### src/rtl/game_ctrl_pkg.sv
// Shared game-flow encodings and geometry constants, common to the pipe
// generator, the renderer and the game controller.
package game_ctrl_pkg;

  typedef enum logic [1:0] {
    ST_IDLE = 2'd0,
    ST_PLAY = 2'd1,
    ST_OVER = 2'd2
  } state_t;

  localparam int COORD_W     = 12;
  localparam int NUM_PIPES   = 2;

  localparam int SCREEN_W    = 1024;
  localparam int SCREEN_H    = 768;
  localparam int BIRD_X      = 300;
  localparam int BIRD_W      = 34;
  localparam int BIRD_H      = 24;
  localparam int PIPE_W      = 80;
  localparam int PIPE_GAP_H  = 200;
  localparam int FLOOR_Y     = 768;
  localparam int LOCK_FRAMES = 30;

  // One pipe as seen by the collision logic
  typedef struct packed {
    logic [COORD_W-1:0] x;
    logic [COORD_W-1:0] gap_y;
  } pipe_t;

endpackage

### src/rtl/game_ctrl_bcd_cnt3.sv
// Three-digit packed-BCD counter: synchronous clear, increment with digit
// carry, holds at 999. q_inc exposes the would-be next value so callers can
// act on an increment in the same cycle it is applied.
module bcd_cnt3 (
  input  logic        clk,
  input  logic        rst_n,
  input  logic        clr,
  input  logic        inc,
  output logic [11:0] q,
  output logic [11:0] q_inc
);

  // Saturating BCD increment of the current value
  always_comb begin
    q_inc = q;
    if (q != 12'h999) begin
      if (q[3:0] != 4'd9) begin
        q_inc[3:0] = q[3:0] + 4'd1;
      end else begin
        q_inc[3:0] = 4'd0;
        if (q[7:4] != 4'd9) begin
          q_inc[7:4] = q[7:4] + 4'd1;
        end else begin
          q_inc[7:4]  = 4'd0;
          q_inc[11:8] = q[11:8] + 4'd1;
        end
      end
    end
  end

  // Count register; clear wins over increment
  always_ff @(posedge clk or negedge rst_n) begin
    if (!rst_n)   q <= '0;
    else if (clr) q <= '0;
    else if (inc) q <= q_inc;
  end

endmodule

### src/rtl/game_ctrl.sv
// Game-flow controller: button edge detect, per-frame bird/pipe/floor
// collision, IDLE/PLAY/OVER sequencing, current and best BCD scores.
module game_ctrl
  import game_ctrl_pkg::*;
#(
  parameter int BIRD_X_P      = BIRD_X,
  parameter int BIRD_W_P      = BIRD_W,
  parameter int BIRD_H_P      = BIRD_H,
  parameter int PIPE_W_P      = PIPE_W,
  parameter int PIPE_GAP_H_P  = PIPE_GAP_H,
  parameter int FLOOR_Y_P     = FLOOR_Y,
  parameter int LOCK_FRAMES_P = LOCK_FRAMES
) (
  input  logic        clk,
  input  logic        rst_n,
  input  logic        frame_en,
  input  logic        btn_flap,
  input  logic [11:0] bird_y,
  input  logic [11:0] pipe1_x,
  input  logic [11:0] pipe1_gap_y,
  input  logic [11:0] pipe2_x,
  input  logic [11:0] pipe2_gap_y,
  input  logic        score_pulse,
  output logic        game_active,
  output logic        game_over,
  output logic [1:0]  state,
  output logic        hit,
  output logic [11:0] score_bcd,
  output logic [11:0] best_bcd
);

  localparam int          LOCK_W = $clog2(LOCK_FRAMES_P + 1);
  // All geometry arithmetic is carried at 13 bits so sums never wrap
  localparam logic [12:0] BX     = 13'(BIRD_X_P);
  localparam logic [12:0] BX_R   = 13'(BIRD_X_P + BIRD_W_P);
  localparam logic [12:0] BH     = 13'(BIRD_H_P);
  localparam logic [12:0] PW     = 13'(PIPE_W_P);
  localparam logic [12:0] HALF   = 13'(PIPE_GAP_H_P / 2);
  localparam logic [12:0] FLOOR  = 13'(FLOOR_Y_P);

  state_t             st;
  logic [LOCK_W-1:0]  lock_cnt;
  logic               sync1, sync2, btn_dly;
  logic               btn_rise;
  logic               go_play;
  logic               coll;
  logic               score_inc;
  logic [11:0]        score_next;
  logic [11:0]        score_q_inc;

  // Button: two-flop synchroniser plus a delay flop for edge detect
  always_ff @(posedge clk or negedge rst_n) begin
    if (!rst_n) begin
      sync1   <= 1'b0;
      sync2   <= 1'b0;
      btn_dly <= 1'b0;
    end else begin
      sync1   <= btn_flap;
      sync2   <= sync1;
      btn_dly <= sync2;
    end
  end

  assign btn_rise = sync2 & ~btn_dly;

  // Per-pipe collision; a pipe with x >= 2048 has wrapped off the left edge
  pipe_t [NUM_PIPES-1:0]  pipes;
  logic  [NUM_PIPES-1:0]  pipe_hit;
  logic  [12:0]           by, by_bot;

  assign pipes[0] = '{x: pipe1_x, gap_y: pipe1_gap_y};
  assign pipes[1] = '{x: pipe2_x, gap_y: pipe2_gap_y};
  assign by       = {1'b0, bird_y};
  assign by_bot   = by + BH;

  for (genvar g = 0; g < NUM_PIPES; g++) begin : g_pipe
    logic [12:0] px, gy, top, bot;
    logic        x_ov, y_out;
    assign px       = {1'b0, pipes[g].x};
    assign gy       = {1'b0, pipes[g].gap_y};
    assign x_ov     = ~pipes[g].x[11] && (px < BX_R) && ((px + PW) > BX);
    assign top      = (gy < HALF) ? 13'd0 : (gy - HALF);
    assign bot      = gy + HALF;
    assign y_out    = (by < top) || (by_bot > bot);
    assign pipe_hit[g] = x_ov & y_out;
  end

  assign coll = (|pipe_hit) || (by_bot > FLOOR) || bird_y[11];

  // Restart is only honoured from IDLE or from OVER once the lockout expires
  assign go_play    = btn_rise && ((st == ST_IDLE) || ((st == ST_OVER) && (lock_cnt == '0)));
  assign score_inc  = score_pulse && (st == ST_PLAY);
  assign score_next = score_inc ? score_q_inc : score_bcd;

  bcd_cnt3 u_score (
    .clk   (clk),
    .rst_n (rst_n),
    .clr   (go_play),
    .inc   (score_inc),
    .q     (score_bcd),
    .q_inc (score_q_inc)
  );

  // Game state machine with registered flags, lockout and best score
  always_ff @(posedge clk or negedge rst_n) begin
    if (!rst_n) begin
      st          <= ST_IDLE;
      game_active <= 1'b0;
      game_over   <= 1'b0;
      hit         <= 1'b0;
      lock_cnt    <= '0;
      best_bcd    <= '0;
    end else begin
      case (st)
        ST_IDLE: begin
          if (go_play) begin
            st          <= ST_PLAY;
            game_active <= 1'b1;
            hit         <= 1'b0;
          end
        end
        ST_PLAY: begin
          if (frame_en && coll) begin
            st          <= ST_OVER;
            game_active <= 1'b0;
            game_over   <= 1'b1;
            hit         <= 1'b1;
            lock_cnt    <= LOCK_W'(LOCK_FRAMES_P);
            // Packed BCD compares correctly as plain unsigned
            if (score_next > best_bcd) best_bcd <= score_next;
          end
        end
        ST_OVER: begin
          if (go_play) begin
            st          <= ST_PLAY;
            game_active <= 1'b1;
            game_over   <= 1'b0;
            hit         <= 1'b0;
          end else if (frame_en && (lock_cnt != '0)) begin
            lock_cnt <= lock_cnt - 1'b1;
          end
        end
        default: begin
          st          <= ST_IDLE;
          game_active <= 1'b0;
          game_over   <= 1'b0;
        end
      endcase
    end
  end

  assign state = st;

endmodule

### config.mk
export PLATFORM = asap7
export DESIGN_NAME = game_ctrl
export DESIGN_NICKNAME = d
export VERILOG_FILES = /design/src/rtl/game_ctrl_pkg.sv /design/src/rtl/game_ctrl_bcd_cnt3.sv /design/src/rtl/game_ctrl.sv
export SDC_FILE = /design/constraint.sdc
export NUM_CORES = 1
export LEC_CHECK = 0
export ABC_AREA = 1
export BUFFER_PORTS_ARGS = -buffer_cell BUFx2_ASAP7_75t_R
export CAP_MARGIN = 20
export CELL_PAD_IN_SITES_DETAIL_PLACEMENT = 1
export CELL_PAD_IN_SITES_GLOBAL_PLACEMENT = 1
export CORE_MARGIN = 1.5
export CORE_UTILIZATION = 46
export CORNER = TC
export DETAILED_ROUTE_END_ITERATION = 12
export PLACE_DENSITY_LB_ADDON = 0.1
export SYNTH_ARGS = -nofsm -noshare
export SYNTH_HDL_FRONTEND = slang
export SYNTH_SLANG_ARGS = --single-unit
### constraint.sdc
# times in ps, capacitances in fF
create_clock -name clk -period 580 [get_ports clk]
set_clock_uncertainty 5 [all_clocks]
set_input_delay 116 -clock clk [delete_from_list [all_inputs] [get_ports clk]]
set_output_delay 116 -clock clk [all_outputs]
set_load 5 [all_outputs]
Yosys cells after proc, flatten, opt, wreduce, memory -nomap -nowiden
Cells that the tools add are included.

Bits in registers: 37. Bits of input ports: 65. Output and inout port bits: 29. Logic and storage cells: 99.

Add/sub/neg operators: 11. Magnitude comparators: 12. Eq/ne operators: 10. Muxes and demuxes: 23. Bitwise logic cells: 7. Reductions and logical operators: 26.

Operators with widths (count): adder 12 x 7 -> 13 bit, second input constant (4); 2-to-1 mux 12 bit (3); > comparator 13 bit (2); > comparator 13 x 9 -> 1 bit, second input constant (2); less-than comparator 12 x 13 -> 1 bit (2); 2-to-1 mux 13 bit (2); subtractor 12 x 7 -> 13 bit, second input constant (2); less-than comparator 12 x 7 -> 1 bit, second input constant (2); less-than comparator 12 x 9 -> 1 bit, second input constant (2); 2-to-1 mux 5 bit (3); adder 12 x 5 -> 13 bit, second input constant (1); > comparator 13 x 10 -> 1 bit, second input constant (1); adder 4 x 1 -> 4 bit, second input constant (3); > comparator 12 bit (1); 2-to-1 mux 4 bit (3); inequality test 12 bit, second input constant (1); case mux 5 bit (2 select lines) (1); logical AND 1 bit (9); AND reduction 3 bit (3); 2-to-1 mux 8 bit (1); inequality test 4 bit, second input constant (2); inequality test 2 x 1 -> 1 bit, second input constant (3); zero test 5 bit (1); logical OR 1 bit (5); other kinds (17) (30).

Longest topological paths before layout
Gate-level depths: netlist of run 1.

Depth after elaboration: 11. Gate-level depth with buffers: 19. Mapped depth without buffers: 18.

By module
A second synthesis of run 1 with hierarchy kept.

Cell total of the unflattened synthesis: 810. Area, all modules: 88.078 sq um.

By module, submodules not included: game_ctrl (instances 1, cells each 701, area each 74.402 sq um, sequential area each 9.098 sq um); bcd_cnt3 (instances 1, cells each 109, area each 13.676 sq um, sequential area each 4.549 sq um).

Worst setup path before layout of run 1
No wires, ideal clock.

Path type: input -> register. Start point: input bird_y[4]. End point: register best_bcd[5]. Library setup time: 27.9 ps. Arrival time: 463.5 ps. Data required time: 547.1 ps. Slack: 83.6 ps. Stages: 17. Path buffers: 2. Path through: BUFx6f OAI21x1 NOR3x2 NAND2x1 NAND2x2 NAND2x2 NAND2x1 NAND2x1 NOR2x1 NAND2x1 NOR2x1 OAI21x1 AOI21x1 OAI21x1 BUFx6f OAI21x1 OAI21x1.

Longest elaborated chain between the ends: 9. Elaborated cells between the ends (all ways): 15. Those cells by class: add/sub (1); order compare (5); bitwise (2); reduce/logical (7).

RTL lines: from (decl) (RTL line game_ctrl.sv:18) `input logic [11:0] bird_y,`; adder 12 x 5 -> 13 bit (RTL line game_ctrl.sv:74) `assign by_bot = by + BH;`; > comparator 13 bit (RTL line game_ctrl.sv:84) `assign y_out = (by < top) || (by_bot > bot);`; logical OR 1 bit (RTL line game_ctrl.sv:84); bitwise AND 1 bit (RTL line game_ctrl.sv:85) `assign pipe_hit[g] = x_ov & y_out;`; OR reduction 2 bit (RTL line game_ctrl.sv:88) `assign coll = (|pipe_hit) || (by_bot > FLOOR) || bird_y[11];`; logical OR 1 bit (*) (2 in a row) (RTL line game_ctrl.sv:88); logical AND 1 bit (*) (RTL line game_ctrl.sv:123) `if (frame_en && coll) begin`; AND reduction 3 bit (no line) (*); to (signal assigned) (RTL line game_ctrl.sv:130) `if (score_next > best_bcd) best_bcd <= score_next;`; to (decl) (RTL line game_ctrl.sv:29) `output logic [11:0] best_bcd`.

Mark *: on every way between the ends. The rest lies on a longest branch, timed or not. A chain may end at the register's enable or synchronous reset.

Final worst setup path of run 1
Start point: register st[0] (netlist: state[0]). End point: register best_bcd[1].

Longest elaborated chain between the ends: 5.

RTL lines: from (decl) (RTL line game_ctrl.sv:41) `state_t st;`; from (signal assigned) (RTL line game_ctrl.sv:107) `st <= ST_IDLE;`; from (signal assigned) (RTL line game_ctrl.sv:117) `st <= ST_PLAY;`; from (signal assigned) (RTL line game_ctrl.sv:124) `st <= ST_OVER;`; == test 2 x 1 -> 1 bit (*) (RTL line game_ctrl.sv:92, game_ctrl.sv:114); logical AND 1 bit (RTL line game_ctrl.sv:92) `assign score_inc = score_pulse && (st == ST_PLAY);`; 2-to-1 mux 12 bit; > comparator 12 bit (RTL line game_ctrl.sv:130); AND reduction 3 bit (no line).

Marked as above.

==> metrics, run 1 <==
register-to-register setup slack=89 ps; die span in x=16.8 um; clock buffer depth=2; Min-Delay Path Class=flop to flop; RSZ-0062 raised after global routing=false; hold-critical path depth=1; main flop type after synthesis=DFFASRHQNx1; largest net degree at the start of global routing=37; Max-cap violations=0; Worst setup SP type=flop; Vias=6789; Post-CTS Setup Inserts=0; DRT Pass-1 Iters=2; R2R depth=16; adder-cell share of the synthesized area=0.750%; layout net count=982; Tot Pwr=442 uW; CTS clk-pin slew, worst paths=22 ps; worst vdd ir=0.00206 V; post-DR wirelength/cell=1.97 um; Net Sw Power=229 uW; Clk pwr share=11.2%; synthesized area per cell=0.110 um2; die area=282 um2; Port Buffers=93; Slew Limit Fails=0; CTS tree=done; synth unique cells=39; clock sink total=36; setup total negative slack=0 ps; Crit Path Class=flop to flop; complex-gate fraction of the synthesized area=25.7%; Syn Std Cell Area=87.5 um2; DR iter-0 viols=48; io pins=94; period utilization=84.6%; fraction of layout cells with a size suffix above 1=26.8%; Post-CTS Resized=0; number of synthesis warnings=1; Logic pwr share=67.6%; M4 WL=127 um; dpl hpwl=1780 um; Crit. End Element=flop; antenna-violating nets left=0; Flop pwr share=21.2%; Antenna diodes=0; H-tree depth reported by CTS=2; hold buffer count at CTS=0; Residual DRC=0; Overflow after GRT=0; Total GRT Usage=8.80%; Seq/Total Area, Yosys=15.6%; Pwr Density=4510 mW/mm2; post-synthesis simple-gate area fraction=37.7%; Core Box Area=186 um2; total CTS buffers=5; area taken by flip-flops and latches=13.6 um2; Post-Place Cells=1010; hold_sp=sync1; M2 WL=888 um; Clock Latency Late Sink=56 ps; drt total wl=2000 um; Hold EP=sync2; Initial Util=47.1%; Post-synth ARST share=100%; post-synthesis xor/xnor area fraction=10.5%; reg2reg end=best_bcd[1]; Max-slew headroom=47.2%; top cells by area, synth=DFFASRHQNx1 16%, OAI21x1 12%, NAND2x1 11%; Worst-Margin Slew=169 ps; vias per cell=6.67; Mapped Cells=796; gp weighted congestion=0.565; clock root buffer=BUFx4; first-pass GRT wire length=3310 um; Multi-input gate area=65.3 um2; largest family of logic cells by synthesized area=simple AND/OR/NAND/NOR gates; status=finished clean; die height=16.8 um; CP arrival=535 ps; fin crit period=491 ps; sw frac=51.7%; Critical Path RT=624 ps; Area Overhead vs Synth=12.2%; maximum fanout along the worst path=8; fillers=1490; Max Freq=2040 MHz; LEAKAGE=72.3 nW; top cell type's share of synthesized area=15.6%; Final Hold Vio Count=0; vias in the first global route=6739; Pint=213 uW; final setup fails=0; Placement Rows=50; R2R Path Start=state[0]; Final Non-Filler Cells=1018; post-synth top area cell=DFFASRHQNx1; DR WL M3=928 um; Synth Register Bits=36
[power by group through the flow]
stage	clock network (mW)	logic [mW]	registers, mW
detailed placement	0	0.301	0.0957
finish	0.0494	0.299	0.0938
CTS	0.0498	0.301	0.0939
global placement	0	0.295	0.0951
floorplan	0	0.254	0.0929
global route	0.0522	0.315	0.0955
[cell usage in the layout (no fill, tap or decap), types with 2 or more instances in the layout]
master / Yosys / final
NOR3x1: 13 / 13
NAND3x1: 15 / 15
OAI21x1: 91 / 91
AND4x1: 2 / 2
NOR2x2: 9 / 9
OR4x1: 3 / 3
TIEHIx1: 1 / 36
INVx1: 134 / 134
OR3x1: 15 / 15
AND2x2: 27 / 27
INVx2: 9 / 9
AO21x1: 14 / 14
NAND2x2: 10 / 10
XOR2x2: 54 / 54
MAJx2: 5 / 5
INVx3: 3 / 3
OA21x2: 14 / 14
NOR2x1: 94 / 94
OAI22x1: 2 / 2
OR5x1: 2 / 2
BUFx3: 3 / 3
BUFx4: 0 / 5
NAND2x1: 115 / 115
AOI21x1: 72 / 72
AND3x1: 24 / 24
OR2x2: 3 / 3
XOR2x1: 2 / 2
BUFx2: 8 / 95
DFFASRHQNx1: 36 / 36
[metal layers]
layer  track usage, %  vias up  share of wire [%]
M1                  -     2715                  -
M2               22.3     3777                 44
M3               17.1      248                 46
M4               1.69       49                6.3
M5               1.49        0                2.8
M6                  0        0                  0
M7                  0        -                  0
[kinds of logic (layout without fill, tap and decap cells)]
group                      count (synthesis)  after routing
and+or+nand+nor                          335            335
AOI/OAI and AO/OA                        197            197
buffers and inverters                    165            252
xor gates and xnor gates                  57             57
DFF                                       36             36
adders and majority gates                  5              5
other                                      1             36
[layout make-up]
class                      count  share of cell area [%]
multi-input combinational    594                    66.5
sequential                    36                    13.9
timing repair buffer          97                    7.32
inverter                     147                    6.82
tap                          100                    2.97
tie                           36                    1.60
clock buffer                   8                   0.847
[through the flow]
step                setup slack [ps]  cell area (um2)  utilization, %  hold slack [ps]
floorplan                       83.6             89.0               -             41.6
global placement                53.7             97.3            52.4             43.6
detailed placement              42.1             97.3            52.4             43.5
CTS                             94.8             98.2            52.8             43.2
global route                    71.6             98.2            52.8             45.2
finish                          89.3             98.2            52.8             42.7
[critical path, cell delays in order, from the launching register on]
cell and delay, ps:
DFFASRHQNx1 80, INVx3 22, AND3x2 51, INVx4 21
AO21x1 29, AND2x2 27, NOR2x1 15, NOR2x1 21
XOR2x2 39, NOR2x1 10, NAND2x1 22, NOR2x1 19
AOI21x1 19, OAI21x1 31, BUFx6f 32, OAI21x1 17
OAI21x1 14
[Yosys cell counts (3+ instances only)]
cell and instances:
NAND2x2 10, AOI21x1 72, INVx1 134, OA21x2 14, NOR2x2 9, MAJx2 5, OR2x2 3, BUFx2 8
BUFx3 3, OAI21x1 91, AND2x2 27, XOR2x2 54, OR4x1 3, BUFx6f 5, INVx2 9, NOR3x1 13
NAND3x1 15, AO21x1 14, OR3x1 15, NAND2x1 115, DFFASRHQNx1 36, INVx3 3, NOR2x1 94, AND3x1 24
[worst max path at each step]
stage	depth (start not counted)	endpoint	slack [ps]	from
6_report	16	best_bcd[1]	89	state[0]
5_1_grt	16	best_bcd[6]	72	state[0]
4_1_cts	16	best_bcd[1]	95	state[0]
3_5_place_dp	17	game_over	42	bird_y[4]
3_3_place_gp	17	game_over	54	bird_y[4]
2_1_floorplan	17	best_bcd[5]	84	bird_y[4]
[state kept, by name (all words and copies together) (netlist names)]
register	count
game_over	1
state	2
sync2	1
lock_cnt	5
hit	1
u_score.q	12
best_bcd	12
btn_dly	1
sync1	1
No activity file was read; power rests on OpenSTA's default activity.
==> run 2, diff against run 1 <==
--- a/config.mk
+++ b/config.mk
@@ -5,13 +5,13 @@
 export SDC_FILE = /design/constraint.sdc
 export NUM_CORES = 1
 export LEC_CHECK = 0
-export ABC_AREA = 1
+export ABC_AREA = 0
 export BUFFER_PORTS_ARGS = -buffer_cell BUFx2_ASAP7_75t_R
 export CAP_MARGIN = 20
 export CELL_PAD_IN_SITES_DETAIL_PLACEMENT = 1
 export CELL_PAD_IN_SITES_GLOBAL_PLACEMENT = 1
 export CORE_MARGIN = 1.5
-export CORE_UTILIZATION = 46
+export CORE_UTILIZATION = 45
 export CORNER = TC
 export DETAILED_ROUTE_END_ITERATION = 12
 export PLACE_DENSITY_LB_ADDON = 0.1
==> constraint.sdc (replaced) <==
# times in ps, capacitances in fF
create_clock -name clk -period 510 [get_ports clk]
set_clock_uncertainty 5 [all_clocks]
set_input_delay 102 -clock clk [delete_from_list [all_inputs] [get_ports clk]]
set_output_delay 102 -clock clk [all_outputs]
set_load 5 [all_outputs]
==> metrics, run 2 <==
clock root buffer=BUFx4; Core Box Area=156 um2; period utilization=95.6%; area taken by flip-flops and latches=13.6 um2; Final WS setup=22.6 ps; Crit Path Class=flop to flop; post-synth top area cell=DFFASRHQNx1; Vias=6202; Synth Register Bits=36; RSZ-0062 raised after global routing=false; post-DR wirelength/cell=2.04 um; Antenna diodes=0; top cell type's share of synthesized area=19.1%; first-pass GRT wire length=2920 um; Min-Delay Path Class=primary input to flop; dpl hpwl=1560 um; Placement Rows=46; top-count cell post-synth=INVx1; Fin Hold WS=40.4 ps; register-to-register setup slack=23 ps; CP arrival=522 ps; Syn Std Cell Area=71.6 um2; Post-synth ARST share=100%; reg2reg end=best_bcd[10]; Overflow after GRT=0; number of synthesis warnings=1; Max Freq=2050 MHz; Port Buffers=93; Max-cap violations=0; Residual DRC=0; top cells by area, synth=DFFASRHQNx1 19%, XNOR2x2 9.4%, AO21x1 5.4%; Area Overhead vs Synth=24.3%; CP Capture Point=best_bcd[10]; clock sink total=36; io pins=94; synthesized area per cell=0.121 um2; Crit path max-delay family=simple AND/OR/NAND/NOR gates; DR iter-0 viols=142; worst path cell trace=INVx2 -> AND5x1 -> AND5x1 -> AND4x1 -> OR4x1 -> AND3x1 -> AND5x1 -> OA211x2 -> OA21x2 -> BUFx3 -> AND3x1 -> AO21x2; R2R depth=12; Worst path slowest cell=DFFASRHQNx1; main flop type after synthesis=DFFASRHQNx1; die height=15.6 um; largest net degree at the start of global routing=37; fillers=1257; Multi-input gate area=52.1 um2; final setup fails=0; clock buffer depth=2; status=finished clean; Largest stage delay, worst path=83 ps; maximum fanout along the worst path=7; vias per cell=7.06; Final Hold Vio Count=0; DRT Pass-1 Iters=4; drt total wl=1790 um; Top Registers=best_bcd (12), u_score.q (12), lock_cnt (5); Post-CTS Resized=0; commonest non-fill, non-tap cell in the layout=BUFx2; WP buf/inv=2; Clock Latency Late Sink=56 ps; Worst setup SP type=flop; CTS clk-pin slew, worst paths=22 ps; Post-CTS Setup Inserts=0; layout net count=850; vias in the first global route=6338; fraction of layout cells with a size suffix above 1=48.6%; most frequent cell on the critical path=AND5x1; Max-slew headroom=47.3%; die span in x=15.6 um; Crit path depth=12; antenna-violating nets left=0; CTS tree=done; synth unique cells=45; most frequent cells after synthesis=70 x INVx1, 44 x AO21x1, 42 x XNOR2x2, 36 x DFFASRHQNx1, 35 x AND3x1; R2R Path Start=u_score.q[0]; die area=244 um2; Initial Util=45.8%; Pwr Density=4220 mW/mm2; gp weighted congestion=0.581; most frequent cells in the layout=93 x BUFx2, 84 x BUFx3, 70 x INVx1; Slew Limit Fails=0; LEAKAGE=75.5 nW; H-tree depth reported by CTS=2; hold buffer count at CTS=0; Tot Pwr=375 uW; worst vdd ir=0.00169 V; Critical Path Source=u_score.q[0]; Seq/Total Area, Yosys=19.1%; Worst-Margin Slew=169 ps; Total GRT Usage=8.89%; Mapped Cells=593; Crit. End Element=flop; Critical Path RT=544 ps; pre-CTS WS=-25.0 ps; total CTS buffers=5; fin crit period=487 ps
-- run 2: cell types whose count changed after synthesis, sizes merged, moves of 13 or more --
cell | previous run | this run
NOR2 | 103 | 23
NAND2 | 125 | 29
AO21 | 15 | 49
XOR2 | 56 | 14
INV | 147 | 72
BUF | 18 | 31
OR2 | 3 | 23
OA211 | 1 | 24
OAI21 | 91 | 7
XNOR2 | 1 | 44
AOI21 | 72 | 16
-- run 2: cell families (layout without fill, tap and decap cells) --
kind of cell	after synthesis	in the layout	share of synthesized area, %
simple gates	208	208	27.6
fa+ha+maj	14	14	2.57
buf+inv	103	261	8.13
xor+xnor	58	58	13.0
other cells	1	36	0.0611
compound gates	173	173	29.5
flops	36	36	19.1
-- run 2: metrics by stage --
step	std cells	setup TNS (ps)	util (%)	instance area, um2
floorplan	628	-7.79	-	73.2
global placement	870	-199	56.2	87.8
CTS	878	0	56.9	88.9
finish	878	0	56.9	88.9
global route	878	0	56.9	88.9
detailed placement	870	-327	56.2	87.8
-- run 2: worst reg2reg max path, stage delays in order, from the launching register on --
cell,delay (ps)
DFFASRHQNx1,83
INVx2,26
AND5x1,52
AND5x1,52
AND4x1,33
OR4x1,22
AND3x1,30
AND5x1,42
OA211x2,30
OA21x2,26
BUFx3,25
AND3x1,27
AO21x2,17
-- run 2: power breakdown --
part | internal [mW] | switching, mW | leakage [nW]
Combinational | 0.106 | 0.112 | 68.1
Clock | 0.0406 | 0.0278 | 1.45
Sequential | 0.0768 | 0.0122 | 6.01
-- run 2: routing by layer --
layer	vias up	track usage (%)	wire length, um
M7	-	0	0
M6	0	0	0
M5	0	3.02	88
M4	76	1.41	87
M3	237	21.0	991
M2	3434	17.0	626
M1	2455	-	-
-- run 2: worst min-delay path by stage --
stage                 end  cells after the start     start  slack [ps]
finish              sync1                      1  btn_flap          40
global route        sync1                      1  btn_flap          37
CTS                 sync1                      1  btn_flap          39
detailed placement  sync2                      1     sync1          43
global placement    sync2                      1     sync1          43
floorplan           sync2                      1     sync1          42
-- run 2: cell type report --
class,instances,share of cell area [%]
clock buffers,8,1.23
multi-input cells,453,58.5
tie cells,36,1.77
repair buffers,181,16.5
inverters,72,3.57
well taps,92,3.02
flip-flops and latches,36,15.3
==> run 3, diff against run 2 <==
--- a/config.mk
+++ b/config.mk
@@ -13,7 +13,9 @@
 export CORE_MARGIN = 1.5
 export CORE_UTILIZATION = 45
 export CORNER = TC
+export CTS_CLUSTER_SIZE = 25
 export DETAILED_ROUTE_END_ITERATION = 12
+export GPL_TIMING_DRIVEN = 0
 export PLACE_DENSITY_LB_ADDON = 0.1
 export SYNTH_ARGS = -nofsm -noshare
 export SYNTH_HDL_FRONTEND = slang
==> metrics, run 3 (synthesis results as in run 2) <==
status=finished clean; post-DR wirelength/cell=2.09 um; Layout Utilization=53.3%; CP arrival=528 ps; Slew Limit Fails=0; Area Overhead vs Synth=16.5%; Port Buffers=82; R2R Path Start=state[0]; drt total wl=1700 um; vias per cell=7.27; Clock Latency Late Sink=56 ps; CTS clk-pin slew, worst paths=23 ps; die area=244 um2; Multi-input gate area=52.2 um2; H-tree depth reported by CTS=2; most frequent cell on the critical path=OA211x2; Overflow after GRT=0; fin crit period=494 ps; Crit Path Class=primary input to flop; Vias=5925; gp weighted congestion=0.570; largest net degree at the start of global routing=37; CTS tree=done; Antenna diodes=0; WP buf/inv=3; final setup fails=0; Worst-Margin Slew=167 ps; period utilization=96.9%; Total GRT Usage=8.32%; Worst path slowest cell=OA211x2; Crit path max-delay family=compound AO/OA/AOI/OAI gates; DR iter-0 viols=95; Final Hold Vio Count=0; Largest stage delay, worst path=41 ps; io pins=94; pre-CTS WS=-43.1 ps; hold buffer count at CTS=0; area taken by flip-flops and latches=13.6 um2; DRT Pass-1 Iters=4; Fin Hold WS=39.3 ps; commonest non-fill, non-tap cell in the layout=BUFx2; Pwr Density=4300 mW/mm2; Placement Rows=46; dpl hpwl=1420 um; vias in the first global route=5736; total CTS buffers=5; Max-slew headroom=47.8%; maximum fanout along the worst path=10; clock sink total=36; layout net count=787; Core Box Area=156 um2; worst path cell trace=BUFx2 -> BUFx2 -> OR2x2 -> OR3x1 -> AO22x1 -> OA211x2 -> OA211x2 -> OA211x2 -> OR4x1 -> OA211x2 -> OAI22x1 -> BUFx6f -> OR3x1 -> OA211x2; Worst setup SP type=primary input; Max-cap violations=0; setup total negative slack=0 ps; fraction of layout cells with a size suffix above 1=44.3%; first-pass GRT wire length=2730 um; hold_sp=btn_flap; Crit. End Element=flop; antenna-violating nets left=0; RSZ-0062 raised after global routing=false; die span in x=15.6 um; Final WS setup=15.8 ps; Min-Delay Path Class=primary input to flop; die height=15.6 um; clock root buffer=BUFx4; Residual DRC=0; clock buffer depth=2; worst vdd ir=0.00181 V; fillers=1182; Initial Util=45.8%; Max Freq=2020 MHz; Top Registers=best_bcd (12), u_score.q (12), lock_cnt (5); Critical Path Source=pipe2_gap_y[4]; LEAKAGE=67.4 nW; most frequent cells in the layout=108 x BUFx2, 70 x INVx1, 44 x AO21x1; Critical Path RT=544 ps
[run 3: final cells by class]
type | count | area share, %
Sequential cell | 36 | 16.4
Timing Repair Buffer | 87 | 7.70
Tap cell | 92 | 3.22
Clock inverter | 1 | 0.0875
Tie cell | 36 | 1.89
Inverter | 72 | 3.81
Clock buffer | 7 | 0.945
Buffer | 31 | 3.31
Multi-Input combinational cell | 453 | 62.7
[run 3: what timing repair did]
| item | in CTS | in global routing |
|---|---|---|
| pin swaps | 0 | 0 |
| setup buffers | 2 | 3 |
| endpoints found under the setup margin | 4 | 5 |
| hold endpoints to repair | 0 | 0 |
| resized for setup | 0 | 1 |
[run 3: final timing paths]
| kind | endpoint | slack, ps | depth (start not counted) |
|---|---|---|---|
| setup reg to reg | best_bcd[3] | 16 | 13 |
| hold reg to reg | sync2 | 40 | 1 |
| hold / removal | sync1 | 39 | 1 |
| min in group asynchronous | u_score.q[10] | 64 | 1 |
| setup / recovery | lock_cnt[1] | 16 | 14 |
| max in group asynchronous | state[1] | 397 | 1 |
[run 3: metrics by stage]
| step | power, mW | instance area (um2) | cells |
|---|---|---|---|
| floorplan | 0.256 | 73.2 | 628 |
| global placement | 0.292 | 81.9 | 802 |
| detailed placement | 0.295 | 81.9 | 802 |
| CTS | 0.355 | 82.9 | 812 |
| global route | 0.373 | 83.3 | 815 |
| finish | 0.358 | 83.3 | 815 |
[run 3: where the power goes]
part | switching [mW] | internal (mW)
Clock | 0.0284 | 0.0286
Sequential | 0.00995 | 0.0768
Combinational | 0.113 | 0.102
Total | 0.151 | 0.207
[run 3: per-layer routing]
| metal | vias up | global-route usage, % | wire (um) |
|---|---|---|---|
| M7 | - | 0 | 0 |
| M6 | 0 | 0 | 0 |
| M5 | 0 | 2.76 | 77 |
| M4 | 62 | 1.75 | 96 |
| M3 | 235 | 19.4 | 923 |
| M2 | 3301 | 16.0 | 602 |
| M1 | 2327 | - | - |
[run 3: worst reg2reg max path, stage delays in order (launching register included)]
cell,delay (ps)
DFFASRHQNx1,65
INVx1,25
AND3x1,28
BUFx2,32
AND5x1,55
AND4x1,34
OR4x1,23
AND3x1,31
AND5x1,42
OA211x2,30
OA21x2,28
BUFx2,35
AND3x1,31
AO21x2,17
